File: src/rtl/dff_bank_pkg.sv
// Shared op codes, state encoding and default width for the DFF bank sequencer.
package dff_bank_pkg;

    localparam int unsigned W_DEFAULT = 4;

    localparam logic [1:0] OP_LOAD  = 2'b00;
    localparam logic [1:0] OP_SHIFT = 2'b01;
    localparam logic [1:0] OP_SET   = 2'b10;
    localparam logic [1:0] OP_CLR   = 2'b11;

    typedef enum logic [2:0] {
        ST_IDLE    = 3'd0,
        ST_CAPTURE = 3'd1,
        ST_PULSE   = 3'd2,
        ST_RECOVER = 3'd3,
        ST_DONE    = 3'd4
    } state_e;

endpackage

File: src/rtl/dff_bank_timer.sv
// Loadable down-counter timing the PULSE and RECOVER phases; saturates at zero.
module dff_bank_timer #(
    parameter int unsigned TW = 1
) (
    input  logic          clk,
    input  logic          R,
    input  logic          load,
    input  logic [TW-1:0] load_val,
    input  logic          dec,
    output logic [TW-1:0] value,
    output logic          zero
);

    logic [TW-1:0] cnt_q;

    always_ff @(posedge clk) begin
        if (R) begin
            cnt_q <= '0;
        end else if (load) begin
            cnt_q <= load_val;
        end else if (dec && (cnt_q != '0)) begin
            cnt_q <= cnt_q - TW'(1);
        end
    end

    assign value = cnt_q;
    assign zero  = (cnt_q == '0);

endmodule

File: src/rtl/dff_bank_seq.sv
// Command sequencer driving a shared-control DFF bank (D, S_n, R_n, capture enable).
// Optional readback check enabled by defining DFF_BANK_SEQ_VERIFY_EN (adds err port).
module dff_bank_seq
    import dff_bank_pkg::*;
#(
    parameter int unsigned W         = W_DEFAULT,
    parameter int unsigned PULSE_CYC = 2,
    parameter int unsigned REC_CYC   = 1
) (
    input  logic         clk,
    input  logic         R,
    input  logic         cmd_valid,
    output logic         cmd_ready,
    input  logic [1:0]   cmd_op,
    input  logic [W-1:0] cmd_data,
    input  logic         ser_in,
    input  logic [W-1:0] ff_q,
    output logic [W-1:0] ff_d,
    output logic         ff_s_n,
    output logic         ff_r_n,
    output logic         ff_en,
    output logic         busy,
    output logic         done
`ifdef DFF_BANK_SEQ_VERIFY_EN
    ,
    output logic         err
`endif
);

    localparam int unsigned TMAX = (PULSE_CYC > REC_CYC) ? PULSE_CYC : REC_CYC;
    localparam int unsigned TW   = $clog2(TMAX + 1);

    state_e         state_q, state_d;
    logic [1:0]     op_q, op_d;
    logic [W-1:0]   ff_d_q, ff_d_d;
    logic           ff_s_n_q, ff_s_n_d;
    logic           ff_r_n_q, ff_r_n_d;
    logic           ff_en_q, ff_en_d;
    logic           busy_q, busy_d;
    logic           done_q, done_d;
    logic           cmd_ready_q, cmd_ready_d;

    logic           tmr_load;
    logic [TW-1:0]  tmr_load_val;
    logic           tmr_dec;
    logic [TW-1:0]  tmr_value;
    logic           tmr_zero;

    dff_bank_timer #(.TW(TW)) u_timer (
        .clk      (clk),
        .R        (R),
        .load     (tmr_load),
        .load_val (tmr_load_val),
        .dec      (tmr_dec),
        .value    (tmr_value),
        .zero     (tmr_zero)
    );

    // Next state plus next values of every registered output
    always_comb begin
        state_d      = state_q;
        op_d         = op_q;
        ff_d_d       = ff_d_q;
        tmr_load     = 1'b0;
        tmr_load_val = '0;
        tmr_dec      = 1'b0;

        unique case (state_q)
            ST_IDLE: begin
                if (cmd_valid) begin
                    op_d = cmd_op;
                    if (cmd_op == OP_LOAD) begin
                        ff_d_d  = cmd_data;
                        state_d = ST_CAPTURE;
                    end else if (cmd_op == OP_SHIFT) begin
                        ff_d_d  = W'({ff_q, ser_in});
                        state_d = ST_CAPTURE;
                    end else begin
                        tmr_load     = 1'b1;
                        tmr_load_val = TW'(PULSE_CYC - 1);
                        state_d      = ST_PULSE;
                    end
                end
            end
            ST_CAPTURE: state_d = ST_DONE;
            ST_PULSE: begin
                if (tmr_zero) begin
                    if (REC_CYC != 0) begin
                        tmr_load     = 1'b1;
                        tmr_load_val = TW'((REC_CYC != 0) ? REC_CYC - 1 : 0);
                        state_d      = ST_RECOVER;
                    end else begin
                        state_d = ST_DONE;
                    end
                end else begin
                    tmr_dec = (tmr_value != '0);
                end
            end
            ST_RECOVER: begin
                if (tmr_zero) begin
                    state_d = ST_DONE;
                end else begin
                    tmr_dec = (tmr_value != '0);
                end
            end
            ST_DONE: state_d = ST_IDLE;
            default: state_d = ST_IDLE;
        endcase

        cmd_ready_d = (state_d == ST_IDLE);
        busy_d      = (state_d != ST_IDLE);
        done_d      = (state_d == ST_DONE);
        ff_en_d     = (state_d == ST_CAPTURE);
        ff_s_n_d    = !((state_d == ST_PULSE) && (op_d == OP_SET));
        ff_r_n_d    = !((state_d == ST_PULSE) && (op_d == OP_CLR));
    end

    always_ff @(posedge clk) begin
        if (R) begin
            state_q     <= ST_IDLE;
            op_q        <= OP_LOAD;
            ff_d_q      <= '0;
            ff_s_n_q    <= 1'b1;
            ff_r_n_q    <= 1'b1;
            ff_en_q     <= 1'b0;
            busy_q      <= 1'b0;
            done_q      <= 1'b0;
            cmd_ready_q <= 1'b1;
        end else begin
            state_q     <= state_d;
            op_q        <= op_d;
            ff_d_q      <= ff_d_d;
            ff_s_n_q    <= ff_s_n_d;
            ff_r_n_q    <= ff_r_n_d;
            ff_en_q     <= ff_en_d;
            busy_q      <= busy_d;
            done_q      <= done_d;
            cmd_ready_q <= cmd_ready_d;
        end
    end

    assign cmd_ready = cmd_ready_q;
    assign ff_d      = ff_d_q;
    assign ff_s_n    = ff_s_n_q;
    assign ff_r_n    = ff_r_n_q;
    assign ff_en     = ff_en_q;
    assign busy      = busy_q;
    assign done      = done_q;

`ifdef DFF_BANK_SEQ_VERIFY_EN
    // Readback compare in the DONE cycle; err follows the miscompare immediately, then sticks
    logic [W-1:0] exp_c;
    logic         miscmp_c;
    logic         err_q;

    always_comb begin
        exp_c = ff_d_q;
        if (op_q == OP_SET) begin
            exp_c = '1;
        end else if (op_q == OP_CLR) begin
            exp_c = '0;
        end
        miscmp_c = done_q && (ff_q != exp_c);
    end

    always_ff @(posedge clk) begin
        if (R) begin
            err_q <= 1'b0;
        end else if (miscmp_c) begin
            err_q <= 1'b1;
        end
    end

    assign err = err_q | miscmp_c;
`endif

endmodule

File: config.mk
export PLATFORM = ihp-sg13g2
export DESIGN_NAME = dff_bank_seq
export DESIGN_NICKNAME = d
export VERILOG_FILES = /design/src/rtl/dff_bank_pkg.sv /design/src/rtl/dff_bank_timer.sv /design/src/rtl/dff_bank_seq.sv
export SDC_FILE = /design/constraint.sdc
export NUM_CORES = 1
export LEC_CHECK = 0
export BUFFER_PORTS_ARGS = -buffer_cell sg13g2_buf_2
export CAP_MARGIN = 20
export CORE_AREA = 20 20 83 86
export DETAILED_ROUTE_END_ITERATION = 7
export DIE_AREA = 0 0 103 106
export GPL_TIMING_DRIVEN = 1
export REMOVE_ABC_BUFFERS = 1
export SLEW_MARGIN = 20
export SYNTH_ARGS = -nofsm -noshare
export SYNTH_HDL_FRONTEND = slang
export SYNTH_SLANG_ARGS = --single-unit
File: constraint.sdc
create_clock -name clk -period 1.71 [get_ports clk]
set_clock_uncertainty 0.05 [all_clocks]
set_input_delay 0.4275 -clock clk [delete_from_list [all_inputs] [get_ports clk]]
set_output_delay 0.4275 -clock clk [all_outputs]
set_load 0.05 [all_outputs]
==> run metrics <==
worst-path fanout max=8; Final Max Tran Viols=0; global routing usage on Metal4=0%; count leader, synth=dfrbpq_1; Max Cap Viol=0; Worst EP required=1.71 ns; startpoint type of the worst setup path=flop; Die W=103 um; crit path time final=about 1.1 ns; top cells by area, synth=dfrbpq_1 58%, mux2_1 6.8%, nor2_1 4.3%; status=finished clean; Mapped Cells=72; Synth Flop Type=dfrbpq_1; vias in the first global route=~640; Finished Core Util=44.7%; total congestion overflow=0; buffer count from post-CTS setup fixing=0; final setup vio count=0; number of synthesized register bits=16; Die Y=106 um; Post-Syn Area=1340 um2; top post-synthesis cells by count=16 x dfrbpq_1, 8 x nor2_1, 6 x nor3_1; Die Area=10,900 um2; clk buf depth=2; initial antenna violation count=0; clock latency on the worst-skew pair=between 0.15 and 0.2 ns; Clk pin slew, worst setup/hold paths=0.05 ns; Num CTS Buffers=5; Worst EP arrival=between 1 and 1.5 ns; final period utilization=64.1%; Initial Util=35.6%; syn avg cell area=18.6 um2; first-pass GRT wire length=3.89 mm; Slew HR=91.1%; crit end category=flop; Antenna diodes=0; DR pass1 iterations=4; drt total wl=2.29 mm; most area-hungry cell type in the Yosys netlist=dfrbpq_1; final setup TNS=0 ns; CP Class=reg -> reg; GR Util Metal2=9.61%; Max rail drop VDD=about 1200 uV; Num Clock Sinks=16; Slew @ Worst Pin=0.223 ns; nets=130; Synthesis Warnings=1; ANT nets after route=0; Core ar.=3770 um2; post-synth top area share=between 50% and 60%; Row Count=16; Pleak=approximately 140 nW; largest net degree at the start of global routing=9; IO Count=24; Total Power=0.785 mW; busiest layer in global routing=Metal2; Port Buf Inserts=22; DRC violations left=0; GR Util All Layers=3.44%; setup repair after global routing missed its margin=no; WL/cell=20.0 um; Root Buffer=buf_2; max-fanout violation count=0; Worst Hold Class=reg -> reg; CTS tree=built; Metal3 Use GR=4.87%; Iter 0 DRT Violations=24; share of layout cells above drive strength 1=about a quarter; dpl hpwl=1.92 mm; Resize count post-CTS=0; Tap Cells=0; H-tree depth=2; Synth cell types=24; RD Place Congestion=0.471; final hold violation count=0; DR vias/cell=around 4.8; via count=552; fmax=0.913 GHz; sequential-to-total area share from yosys stat=roughly 60%; Area Overhead vs Synth=25.7%; hold buffers post-CTS=0; Power Density=465 nW/um2
-- per-stage QoR --
stage	hold slack [ns]	cells	worst slack [ns]	area, um2
5_1_grt	0.292	114	0.484	1690
6_report	0.264	114	0.615	1690
3_3_place_gp	0.246	109	0.523	1640
4_1_cts	0.270	114	0.610	1690
3_5_place_dp	0.255	109	0.514	1640
2_1_floorplan	0.249	85	0.587	1430
-- report_power, final --
part | switching, mW | total (mW) | internal (mW)
logic | 0.0672 | 0.111 | 0.0441
clock network | 0.0758 | 0.134 | 0.0576
registers | 0.00988 | 0.540 | 0.530
-- final cells by class --
type                       count  area, um2
multi-input combinational     48        501
clock buffer                   5       45.4
inverter                       5       27.2
tie                           16        116
fill                         244       2090
sequential                    16        784
timing repair buffer          24        214
-- path summary, 6_finish.rpt --
kind	start	end	slack, ns	depth (start not counted)
setup / recovery	state_q[0]	ff_d[3]	0.61	5
hold / removal	ff_d[1]	ff_d[1]	0.26	2
hold reg to reg	ff_d[1]	ff_d[1]	0.26	2
setup reg to reg	state_q[0]	ff_d[3]	0.61	5
-- cells in the final DEF (no fill, tap or decap), types with 2 or more instances in the layout --
master / count
a21oi_1: 4
mux2_1: 5
tiehi: 16
and2_1: 2
nand3_1: 2
nand2_1: 2
buf_2: 27
nor3_1: 6
dfrbpq_1: 16
nor2b_1: 4
nand3b_1: 2
inv_1: 5
o21ai_1: 2
nor2_1: 8
nand2b_1: 3
buf_1: 2
-- registers in the layout (all words and copies together), names as in the netlist, 2 cells and up --
name / count
ff_d: 4
u_timer.value: 2
state_q: 2
op_q: 2
-- per-layer routing --
layer   part of all wire [%]  wire [um]
Metal2                    61       1400
Metal3                    38        879
Metal4                  0.13          3
Metal5                     0          0
-- worst max-delay path: stages, from the launching register on --
cell and delay (ns):
dfrbpq_1 0.23, nor3_2 0.16, nand3b_1 0.16, buf_1 0.16, nor2b_1 0.10, nor3_1 0.10
-- kinds of logic after synthesis --
logic type / count (synthesis) / synth area share, %
AOI/OAI and AO/OA: 8 / 5.81
xor gates and xnor gates: 1 / 1.08
buffers and inverters: 7 / 3.78
DFF: 16 / 58.4
muxes: 5 / 6.76
other: 1 / 0.541
and+or+nand+nor: 34 / 23.6
(Power assumes the default switching activity.)
